$ cat config.mk
export PLATFORM = asap7
export DESIGN_NAME = dpdm_nrzi_decode
export DESIGN_NICKNAME = d
export VERILOG_FILES = /design/src/rtl/dpdm_nrzi_decode.sv
export SDC_FILE = /design/constraint.sdc
export NUM_CORES = 1
export LEC_CHECK = 0
export BUFFER_PORTS_ARGS = -buffer_cell BUFx2_ASAP7_75t_R
export CAP_MARGIN = 20
export CORE_ASPECT_RATIO = 1.4
export CORE_MARGIN = 1.2
export CORE_UTILIZATION = 59
export CORNER = WC
export DETAILED_ROUTE_END_ITERATION = 10
export PLACE_DENSITY = 0.79
export SYNTH_ARGS = -nofsm -noshare
export SYNTH_HDL_FRONTEND = slang
export SYNTH_SLANG_ARGS = --single-unit
export TNS_END_PERCENT = 50
$ cat constraint.sdc
# times in ps, capacitances in fF
create_clock -name clock -period 689 [get_ports clock]
set_input_delay 34.45 -clock clock [delete_from_list [all_inputs] [get_ports clock]]
set_output_delay 34.45 -clock clock [all_outputs]
set_load 5 [all_outputs]
$ cat src/rtl/dpdm_nrzi_decode.sv
// dpdm_nrzi_decode: USB receive-side line decoder.
// Registers DP/DM once per clock, classifies J/K/SE0/SE1, locks onto SYNC,
// NRZI-decodes the packet body (still bit-stuffed) and detects EOP.
// Build option: DPDM_RX_SYNC_STRIP_EN -- when defined the SYNC pattern is
// consumed silently; when undefined the eight SYNC bits are also emitted.
module dpdm_nrzi_decode #(
  parameter int MAX_BITS = 600
) (
  input  logic clock,
  input  logic reset_n,
  input  logic DP,
  input  logic DM,
  input  logic rx_enable,
  output logic out_bit,
  output logic out_valid,
  output logic rx_sending,
  output logic pkt_done,
  output logic rx_error
);

  localparam int CW = $clog2(MAX_BITS + 1);
  localparam logic [CW-1:0] BIT_LIMIT = CW'(MAX_BITS);

`ifdef DPDM_RX_SYNC_STRIP_EN
  localparam logic EMIT_SYNC = 1'b0;
`else
  localparam logic EMIT_SYNC = 1'b1;
`endif

  typedef enum logic [2:0] {IDLE, SYNC, DATA, EOP1, EOP2, ERR} state_t;

  state_t          state, state_next;
  logic            dp_q, dm_q;
  logic            prev_j, prev_j_next;     // last J/K seen: 1 = J, 0 = K
  logic [2:0]      sync_idx, sync_idx_next; // next expected sync bit (1..7)
  logic [2:0]      j_run, j_run_next;       // consecutive J samples in ERR
  logic [CW-1:0]   bit_cnt, bit_cnt_next;   // post-SYNC bits emitted
  logic            bit_next, valid_next, done_next, err_next;

  logic is_j, is_k, is_se0, is_jk, dec;

  assign is_j   = dp_q & ~dm_q;
  assign is_k   = ~dp_q & dm_q;
  assign is_se0 = ~dp_q & ~dm_q;
  assign is_jk  = is_j | is_k;
  // NRZI: no transition decodes as 1, transition as 0
  assign dec    = (dp_q == prev_j);

  assign rx_sending = (state == DATA);

  // Single input register stage; idles at J
  always_ff @(posedge clock or negedge reset_n) begin
    if (!reset_n) begin
      dp_q <= 1'b1;
      dm_q <= 1'b0;
    end else begin
      dp_q <= DP;
      dm_q <= DM;
    end
  end

  // Next-state, counters and output decisions from the registered line state
  always_comb begin
    state_next    = state;
    sync_idx_next = sync_idx;
    j_run_next    = j_run;
    bit_cnt_next  = bit_cnt;
    bit_next      = 1'b0;
    valid_next    = 1'b0;
    done_next     = 1'b0;
    err_next      = 1'b0;

    if (!rx_enable) begin
      state_next = IDLE;
    end else begin
      case (state)
        IDLE: begin
          // first K is sync bit 0, which always decodes as 0 against J
          if (is_k) begin
            state_next    = SYNC;
            sync_idx_next = 3'd1;
            valid_next    = EMIT_SYNC;
          end
        end
        SYNC: begin
          if (is_jk && (dec == (sync_idx == 3'd7))) begin
            valid_next = EMIT_SYNC;
            bit_next   = EMIT_SYNC & dec;
            if (sync_idx == 3'd7) begin
              state_next   = DATA;
              bit_cnt_next = '0;
            end else begin
              sync_idx_next = sync_idx + 3'd1;
            end
          end else begin
            err_next   = 1'b1;
            state_next = ERR;
            j_run_next = 3'd0;
          end
        end
        DATA: begin
          if (is_jk) begin
            if (bit_cnt == BIT_LIMIT) begin
              // one bit too many: drop it and flag the packet
              err_next   = 1'b1;
              state_next = ERR;
              j_run_next = 3'd0;
            end else begin
              valid_next   = 1'b1;
              bit_next     = dec;
              bit_cnt_next = bit_cnt + CW'(1);
            end
          end else if (is_se0) begin
            state_next = EOP1;
          end else begin
            err_next   = 1'b1;
            state_next = ERR;
            j_run_next = 3'd0;
          end
        end
        EOP1: begin
          if (is_se0) begin
            state_next = EOP2;
          end else begin
            err_next   = 1'b1;
            state_next = ERR;
            j_run_next = 3'd0;
          end
        end
        EOP2: begin
          if (is_j) begin
            done_next  = 1'b1;
            state_next = IDLE;
          end else begin
            err_next   = 1'b1;
            state_next = ERR;
            j_run_next = 3'd0;
          end
        end
        ERR: begin
          // need eight J samples in a row before listening again
          if (is_j) begin
            if (j_run == 3'd7) begin
              state_next = IDLE;
            end else begin
              j_run_next = j_run + 3'd1;
            end
          end else begin
            j_run_next = 3'd0;
          end
        end
        default: state_next = IDLE;
      endcase
    end

    // NRZI reference returns to J whenever the decoder goes idle
    if (state_next == IDLE) begin
      prev_j_next = 1'b1;
    end else if (is_jk) begin
      prev_j_next = dp_q;
    end else begin
      prev_j_next = prev_j;
    end
  end

  // State and bookkeeping registers
  always_ff @(posedge clock or negedge reset_n) begin
    if (!reset_n) begin
      state    <= IDLE;
      prev_j   <= 1'b1;
      sync_idx <= 3'd0;
      j_run    <= 3'd0;
      bit_cnt  <= '0;
    end else begin
      state    <= state_next;
      prev_j   <= prev_j_next;
      sync_idx <= sync_idx_next;
      j_run    <= j_run_next;
      bit_cnt  <= bit_cnt_next;
    end
  end

  // Registered outputs
  always_ff @(posedge clock or negedge reset_n) begin
    if (!reset_n) begin
      out_bit   <= 1'b0;
      out_valid <= 1'b0;
      pkt_done  <= 1'b0;
      rx_error  <= 1'b0;
    end else begin
      out_bit   <= bit_next;
      out_valid <= valid_next;
      pkt_done  <= done_next;
      rx_error  <= err_next;
    end
  end

endmodule

* Word level (Yosys, flattened, before mapping)
Index checks and enable logic that the tools add are counted.
Widths: inputs -> output; s select.
** Cells by class
- Reductions and logical operators :: 10
- Eq/ne operators :: 20
- Shift-type cells :: 0
- Add/subtract/negate cells :: 3
- Bitwise logic cells :: 6
- Multiplexer cells :: 52
- Divide/modulo/power cells :: 0
- Multiply operators :: 0
- Magnitude comparators :: 0
** Operators with widths (number)
- $mux 3 :: 20
- $mux 10 :: 4
- $mux 1 :: 21
- $pmux 10 s2 :: 1
- $pmux 3 s6 :: 1
- $pmux 3 s5 :: 1
- $ne 2x2->1 const B :: 7
- $eq 3x3->1 const B :: 4
- $reduce_and 6->1 :: 2
- $add 10x1->10 const B :: 1
- $eq 10x10->1 const B :: 1
- $add 3x1->3 const B :: 2
- $eq 3x2->1 const B :: 2
- $logic_not 3->1 :: 2
- $pmux 3 s2 :: 1
- $reduce_bool 2->1 :: 3
- $reduce_and 5->1 :: 1
- $reduce_bool 5->1 :: 1
- $pmux 1 s4 :: 1
- $and 1x1->1 :: 3
- $eq 3x1->1 const B :: 1
- $ne 3x2->1 const B :: 1
- $ne 3x3->1 const B :: 1
- $pmux 1 s3 :: 1
- other kinds (6) :: 8
** Storage, ports and cells
- Memory bits (writable) :: 0
- Register bits :: 26
- Word-level logic and storage cells :: 102
- Bits in latches :: 0
- Bits in read-only memories :: 0
- Input bits :: 5
- Memories kept :: 0
- Output and inout port bits :: 5

* Longest topological paths before layout
Gate-level depths: netlist of the first run.
- Depth after elaboration :: 9
- Mapped depth :: 9
- Mapped depth without buffers :: 7

* Worst setup path before layout of the first run
No wires, ideal clock.
- Path type :: register to register
- Start :: reg state[2]
- End :: reg bit_cnt[7]
- Cell stages (with the launch flop) :: 8
- Required time :: 651.7 ps
- Path slack :: 181.2 ps
- Arrival :: 470.5 ps
- Clock period less this slack :: 507.8 ps
- Cells stage by stage :: DFFASRHQNx1 INVx1 OR3x1 AO221x2 AO221x2 BUFx12f OR3x1 AOI21x1
** Between the ends
- Cells in the longest elaborated chain, start to end :: 3
** Ends and longest elaborated chain
- from (decl) :: RTL line 32 : state_t state, state_next;
- from (signal assigned) :: RTL line 175 : state <= state_next;
- $eq 3x1->1 / $eq 3x2->1 (equally long branches) :: RTL line 76 : case (state)
- $ne 2x2->1 (no source line) (tied with other cells)
- $reduce_and 6->1 (no source line)
- to (signal assigned) :: RTL line 179 : bit_cnt <= bit_cnt_next;
- to (decl) :: RTL line 37 : logic [CW-1:0] bit_cnt, bit_cnt_next;
Several ways; a longest one is shown, not always the timed one.
A chain may end at the register's enable or synchronous reset.

* Worst setup path in the final report of the first run
- Start :: reg sync_idx[0]
- End :: reg bit_cnt[9]
** Between the ends
- Cells in the longest elaborated chain, start to end :: 5
** Ends and longest elaborated chain
- from (decl) :: RTL line 35 : logic [2:0] sync_idx, sync_idx_next;
- from (signal assigned) :: RTL line 177 : sync_idx <= sync_idx_next;
- $eq 3x3->1 (*) :: RTL line 86, 89
- $eq 1x1->1 :: RTL line 86 : if (is_jk && (dec == (sync_idx == 3'd7))) begin
- $logic_and 1x1->1 :: RTL line 86
- $ne 2x2->1 (no source line)
- $reduce_and 6->1 (no source line) (*)
Mark *: on every way between the ends. The rest lies on a longest branch, timed or not.

==> qor.yml, run 1 <==
outcome:
  status: "finished, final reports clean"
setup_path:
  path_class: "register to register"
  r2r-start: "sync_idx[0]"
  critPathMaxStageDelay_ps: 144
  cp-startpoint: "sync_idx[0]"
  r2r-end: "bit_cnt[9]"
  arrival_ps: 627
  r2r_slack_ps: 115
  r2r_cells: 6
  critPathMaxFanout: 15
  cp-endpoint: "bit_cnt[9]"
  startpoint_type: "register"
  crit_path_end_kind: "register"
  crit_required_ps: 743
  path_cells: "OR3x1, OR4x1, AND4x1, AO221x2, OR5x1, NAND2x1"
  slowest_stage: "DFFASRHQNx1"
yosys:
  synth_cell_types: 37
  synth_comb_area_leader: "simple AND/OR/NAND/NOR gates"
  synth_flop_cell: "DFFASRHQNx1"
  synth_largest_area_cell: "DFFASRHQNx1"
  ys_ff_latch: 26
  synth_area_um2: 25.09
  async_reset_ff_share_pct: 100.0
  synth_compound_area_share_pct: 24.75
  synth_area_leaders: "DFFASRHQNx1 39%, AND3x1 5.2%, INVx1 5.1%, OR3x1 4.5%, OA21x2 4.5%"
  yosysSeqAreaShare_pct: 39.28
  syn_inst: 186
  synth-xor-area-share_pct: 0.6392
  synth_top_area_share_pct: 39.28
  syn_area_per_cell_um2: 0.1349
  yosys.area_share.simple_pct: 25.10
  ys.warnings.count: 1
  synthAdderAreaFrac_pct: 0
detailed_routing:
  dr.pass1.iters: 3
  wl_m2_um: 134
  finalWirelength_um: 434
  vias: 1760
  via_per_inst: 6.354
  wl_m4_um: 31
  drt_iter0_drc: 31
  wl_m3_um: 259
  ant_nets: 0
  wl_per_cell_um: 1.567
  route.detailed.drc: 0
final_layout:
  seq_area_um2: 9.856
  fillers: 218
  mostFrequentLayoutCell: "INVx1"
  syn2layout_area_growth_pct: 11.68
  diodes: 0
  layout-drive-gt1-share_pct: 25.34
  multi_input_area_um2: 12.67
  final_cell_mix: "29 x INVx1, 26 x DFFASRHQNx1, 26 x TIEHIx1"
  layout.cells.non_filler: 277
  num-nets-final: 228
global_route:
  grt.busiest_layer: "M3"
  m4_usage_pct: 1.552
  grt-ovfl-total: 0
  grt_max_degree: 27
  grt_util_m2_pct: 13.33
  use_m3_pct: 17.15
  grt_pass1_vias: 1723
  grt_pass1_wl_um: 736
  gr-usage-all-layers_pct: 7.100
cts:
  htreeDepth: 1
  clock_path_buffers: 2
  post_cts.repair.setup_buffers: 0
  postCtsResizedCells: 0
  clk_latency_ps: 73
  clockRootBuffer: "BUFx2"
  numCtsBuffers: 3
  clkSinkCount: 26
  clkTransAtPathRegs_ps: 62
  cts_tree: "built"
sta:
  clock_skew_ps: 7.888
  worst-slew-pin-transition_ps: 175.0
  period_share_pct: 83.24
  fin_crit_ps: 573.5
  setup_viol: 0
  rsz0062_at_grt: "no"
  slew_viol_final: 0
  clock.fmax_mhz: 1744
  fin_setup_tns_ps: 0
  relSlewSlack_pct: 45.32
  final-hold-violation-count: 0
die:
  coreArea_um2: 41.23
  die-area_um2: 80.02
  start_util_pct: 60.86
  die_y_um: 10.12
  num_io_pins: 10
  die_x_um: 7.911
  num_rows: 28
placement:
  gp_congestion: 0.5018
  io_buffers: 9
  placed_cells: 266
  hpwl_um: 346.4
hold_path:
  holdCritPathClass: "primary input to asynchronous set/reset pin"
power_and_ir_drop:
  p_leak_nw: 263.7
  peakVddDrop_mv: 1.456
  p_per_area_mw_per_mm2: 4047
flow_run:
  cap_violations: 0
-- cell type report --
type | count | area share, %
repair buffers | 17 | 4.422
well taps | 56 | 5.827
tie cells | 26 | 4.058
clock buffers | 3 | 0.7804
flip-flops and latches | 26 | 35.17
inverters | 29 | 4.527
multi-input cells | 120 | 45.21
-- repair_timing --
action / CTS / global route
setup endpoints to repair: 0 / 0
hold endpoints to repair: 27 / 2
hold buffers: 6 / 2
-- worst min-delay path by stage --
| stage | end | slack, ps | cells after the start |
|---|---|---|---|
| finish | bit_cnt[5] | 2 | 2 |
| global route | bit_cnt[5] | 2 | 2 |
| CTS | dm_q | 0.7 | 3 |
| detailed placement | dm_q | 42 | 1 |
| global placement | dm_q | 41 | 1 |
| floorplan | dp_q | -8 | 0 |
-- registers in the layout (all words and copies together) (netlist names) --
name	count
prev_j	1
j_run	3
rx_error	1
dm_q	1
state	3
pkt_done	1
out_valid	1
dp_q	1
bit_cnt	10
out_bit	1
sync_idx	3
-- worst max-delay path, delay by kind of cell (launching register included) --
family	cells	cell delay [ps]
and+or+nand+nor	5	305
AOI/OAI and AO/OA	1	102
DFF	1	144
-- report_power, final --
part | total, W | internal [W] | switching [W]
sequential | 0.0000475 | 0.0000373 | 0.0000102
combinational | 0.0000529 | 0.0000246 | 0.0000281
clock | 0.0000130 | 0.00000354 | 0.00000946
total | 0.000113 | 0.0000654 | 0.0000478
-- cell families after synthesis --
group                     Yosys count
buffers and inverters              39
other                               1
xor gates and xnor gates            1
AOI/OAI and AO/OA                  53
and+or+nand+nor                    66
DFF                                26
-- synthesized netlist by cell type (2+ instances only) --
library cell / number
AO221x2: 2
AO22x2: 2
AO32x1: 4
AND4x1: 3
AOI21x1: 6
AND3x1: 15
NOR2x1: 4
AND5x1: 2
AOI22x1: 2
DFFASRHQNx1: 26
OR4x1: 3
AO21x1: 12
AND4x2: 2
AOI211x1: 2
OR3x1: 13
BUFx2: 4
OR4x2: 3
NAND2x1: 9
AND2x2: 7
OA21x2: 11
OA211x2: 2
OAI21x1: 6
INVx1: 29
BUFx6f: 4
-- per-stage QoR --
step | hold slack [ps] | instance area, um^2 | util [%] | worst slack, ps | total power [W]
after floorplan | -8.392 | 26.19 | - | 181.2 | 0.00009611
after global placement | 41.41 | 27.22 | 66.02 | 133.8 | 0.00009929
after detailed placement | 41.67 | 27.22 | 66.02 | 122.3 | 0.0001003
after CTS | 0.7183 | 27.88 | 67.61 | 118.9 | 0.0001133
after global routing | 2.041 | 28.02 | 67.96 | 102.7 | 0.0001180
final | 2.253 | 28.02 | 67.96 | 115.5 | 0.0001134
-- layer usage --
metal	vias up	share of wire, %
M1	704	-
M2	949	31
M3	97	60
M4	10	7.1
M5	0	1.8
M6	0	0
M7	-	0
(Power assumes the default switching activity.)
==> run 2: changes to the inputs <==
==> constraint.sdc (replaced) <==
# times in ps, capacitances in fF
create_clock -name clock -period 530 [get_ports clock]
set_input_delay 26.5 -clock clock [delete_from_list [all_inputs] [get_ports clock]]
set_output_delay 26.5 -clock clock [all_outputs]
set_load 5 [all_outputs]
==> qor.yml, run 2 (synthesis gave the netlist of run 1 again) <==
detailed_routing:
  via_per_inst: 6.480  # was 6.354
  vias: 1918  # was 1760
  finalWirelength_um: 487  # was 434 um
  dr.pass1.iters: 4  # was 3
  drt_iter0_drc: 59  # was 31
  ant_nets: 0  # unchanged
  wl_per_cell_um: 1.645  # was 1.567 um
  route.detailed.drc: 0  # unchanged
final_layout:
  syn2layout_area_growth_pct: 17.66  # was 11.68%
  diodes: 0  # unchanged
  final_cell_mix: "37 x BUFx2, 29 x INVx1, 26 x DFFASRHQNx1, 26 x TIEHIx1, 15 x AND3x1"  # was 29 x INVx1, 26 x DFFASRHQNx1, 26 x TIEHIx1
  fin_area_um2: 29.52  # was 28.02 um^2
  num-nets-final: 246  # was 228
  mostFrequentLayoutCell: "BUFx2"  # was INVx1
  regMostFlops: "bit_cnt"  # unchanged
  largest_reg_flops: 10  # unchanged
  fillers: 223  # was 218
  layout-drive-gt1-share_pct: 31.25  # was 25.34%
  utilization_pct: 71.61  # was 67.96%
power_and_ir_drop:
  p_int_w: 0.00009471  # was 0.00006539 W
  p_seq_share_pct: 35.3  # was 41.9%
  peakVddDrop_mv: 2.029  # was 1.456 mV
  p_per_area_mw_per_mm2: 5454  # was 4047 mW/mm^2
  power_switching_share_pct: 41.01  # was 42.11%
  power_frac_comb_pct: 50.4  # was 46.6%
  p_switching_w: 0.00006603  # was 0.00004775 W
  p_leak_nw: 289.8  # was 263.7 nW
  power_frac_clock_pct: 14.2  # was 11.5%
sta:
  clock.fmax_mhz: 1988  # was 1744 MHz
  fin_crit_ps: 503.1  # was 573.5 ps
  worst-slew-pin-transition_ps: 159.9  # was 175.0 ps
  slew_viol_final: 0  # unchanged
  relSlewSlack_pct: 50.04  # was 45.32%
  period_share_pct: 94.92  # was 83.24%
  hold_slack_ps: 12.31  # was 2.253 ps
  clock_skew_ps: 7.473  # was 7.888 ps
  layout_setup_ws_ps: 26.91  # was 115.5 ps
  fin_setup_tns_ps: 0  # unchanged
  setup_viol: 0  # unchanged
  rsz0062_at_grt: "no"  # unchanged
  final-hold-violation-count: 0  # unchanged
setup_path:
  r2r_cells: 7  # was 6
  arrival_ps: 561  # was 627 ps
  startpoint_type: "register"  # unchanged
  r2r_slack_ps: 27  # was 115 ps
  r2r-end: "j_run[1]"  # was bit_cnt[9]
  r2r-start: "dm_q"  # was sync_idx[0]
  path_class: "register to register"  # unchanged
  cp-startpoint: "dm_q"  # was sync_idx[0]
  critPathMaxFanout: 6  # was 15
  crit_path_end_kind: "register"  # unchanged
  cp-endpoint: "j_run[1]"  # was bit_cnt[9]
  crit_required_ps: 588  # was 743 ps
global_route:
  grt_max_degree: 25  # was 27
  grt_pass1_vias: 1985  # was 1723
  gr-usage-all-layers_pct: 8.185  # was 7.100%
  grt_pass1_wl_um: 842  # was 736 um
  grt-ovfl-total: 0  # unchanged
die:
  num_rows: 28  # unchanged
  coreArea_um2: 41.23  # unchanged
  die-area_um2: 80.02  # unchanged
  die_y_um: 10.12  # unchanged
  die_x_um: 7.911  # unchanged
  num_io_pins: 10  # unchanged
  start_util_pct: 60.86  # unchanged
placement:
  gp_congestion: 0.5074  # was 0.5018
  postPlaceCellArea_um2: 28.26  # was 27.22 um^2
  post-place-ws_ps: 37.86  # was 122.3 ps
  io_buffers: 9  # unchanged
  hpwl_um: 378.5  # was 346.4 um
cts:
  htreeDepth: 1  # unchanged
  numCtsBuffers: 3  # unchanged
  clkTransAtPathRegs_ps: 66  # was 62 ps
  cts_tree: "built"  # unchanged
  clockRootBuffer: "BUFx2"  # unchanged
  clk_latency_ps: 76  # was 73 ps
  postCtsResizedCells: 0  # unchanged
  clkSinkCount: 26  # unchanged
  clock_path_buffers: 2  # unchanged
flow_run:
  cap_violations: 0  # unchanged
outcome:
  status: "finished, final reports clean"  # unchanged
hold_path:
  holdCritPathClass: "primary input to register"  # was primary input to asynchronous set/reset pin
run 2: changes by cell type in the layout (fill, tap and decap cells not counted), sizes merged:
cell,before,now
BUF,20,39
run 2: metal layers:
layer | GRT usage (%) | vias to the layer above | routed length, um | part of all wire, %
M7 | 0 | - | 0 | 0
M6 | 0 | 0 | 0 | 0
M2 | 15.10 | 1024 | 139 | 29
M5 | 3.372 | 0 | 22 | 4.5
M4 | 1.552 | 32 | 36 | 7.4
M1 | - | 741 | - | -
M3 | 19.15 | 121 | 288 | 59
run 2: power groups by stage:
stage	sequential, W	combinational, W	clock (W)
2_1_floorplan	0.0000592	0.0000656	0
3_3_place_gp	0.0000575	0.0000775	0
3_5_place_dp	0.0000580	0.0000791	0
4_1_cts	0.0000568	0.0000806	0.0000230
5_1_grt	0.0000575	0.0000851	0.0000243
6_report	0.0000569	0.0000812	0.0000229
run 2: how the worst min path moves through the flow:
stage / end / start / slack (ps) / depth (start not counted)
floorplan: dp_q / reset_n / -16 / 0
global placement: dp_q / DP / 33 / 1
detailed placement: dp_q / DP / 34 / 1
CTS: sync_idx[2] / rx_enable / 11 / 3
global route: sync_idx[2] / rx_enable / 12 / 3
finish: sync_idx[2] / rx_enable / 12 / 3
run 2: final cells by class:
cell class                 count  area (um^2)  area share (%)
clock buffer                   4       0.3937           1.333
inverter                      29        1.268           4.296
multi-input combinational    120        12.67           42.91
sequential                    26        9.856           33.38
tap                           56        1.633           5.531
tie                           26        1.137           3.852
timing repair buffer          35        2.566           8.691
run 2: what timing repair did:
item / CTS / global route
hold endpoints to repair: 32 / 0
hold buffers: 12 / 0
setup buffers: 0 / 0
run 2: worst max-delay path, stage by stage, from the launching register on:
cell and delay [ps]:
DFFASRHQNx1 136, INVx1 58, OR4x1 38, AND4x1 55
BUFx2 51, OA211x2 62, AND3x1 48, OA22x2 36
run 2: stage by stage:
step                       power, W  instances
final                     0.0001610        296
after global routing      0.0001668        296
after CTS                 0.0001604        296
after detailed placement  0.0001371        280
after global placement    0.0001351        280
after floorplan           0.0001249        211
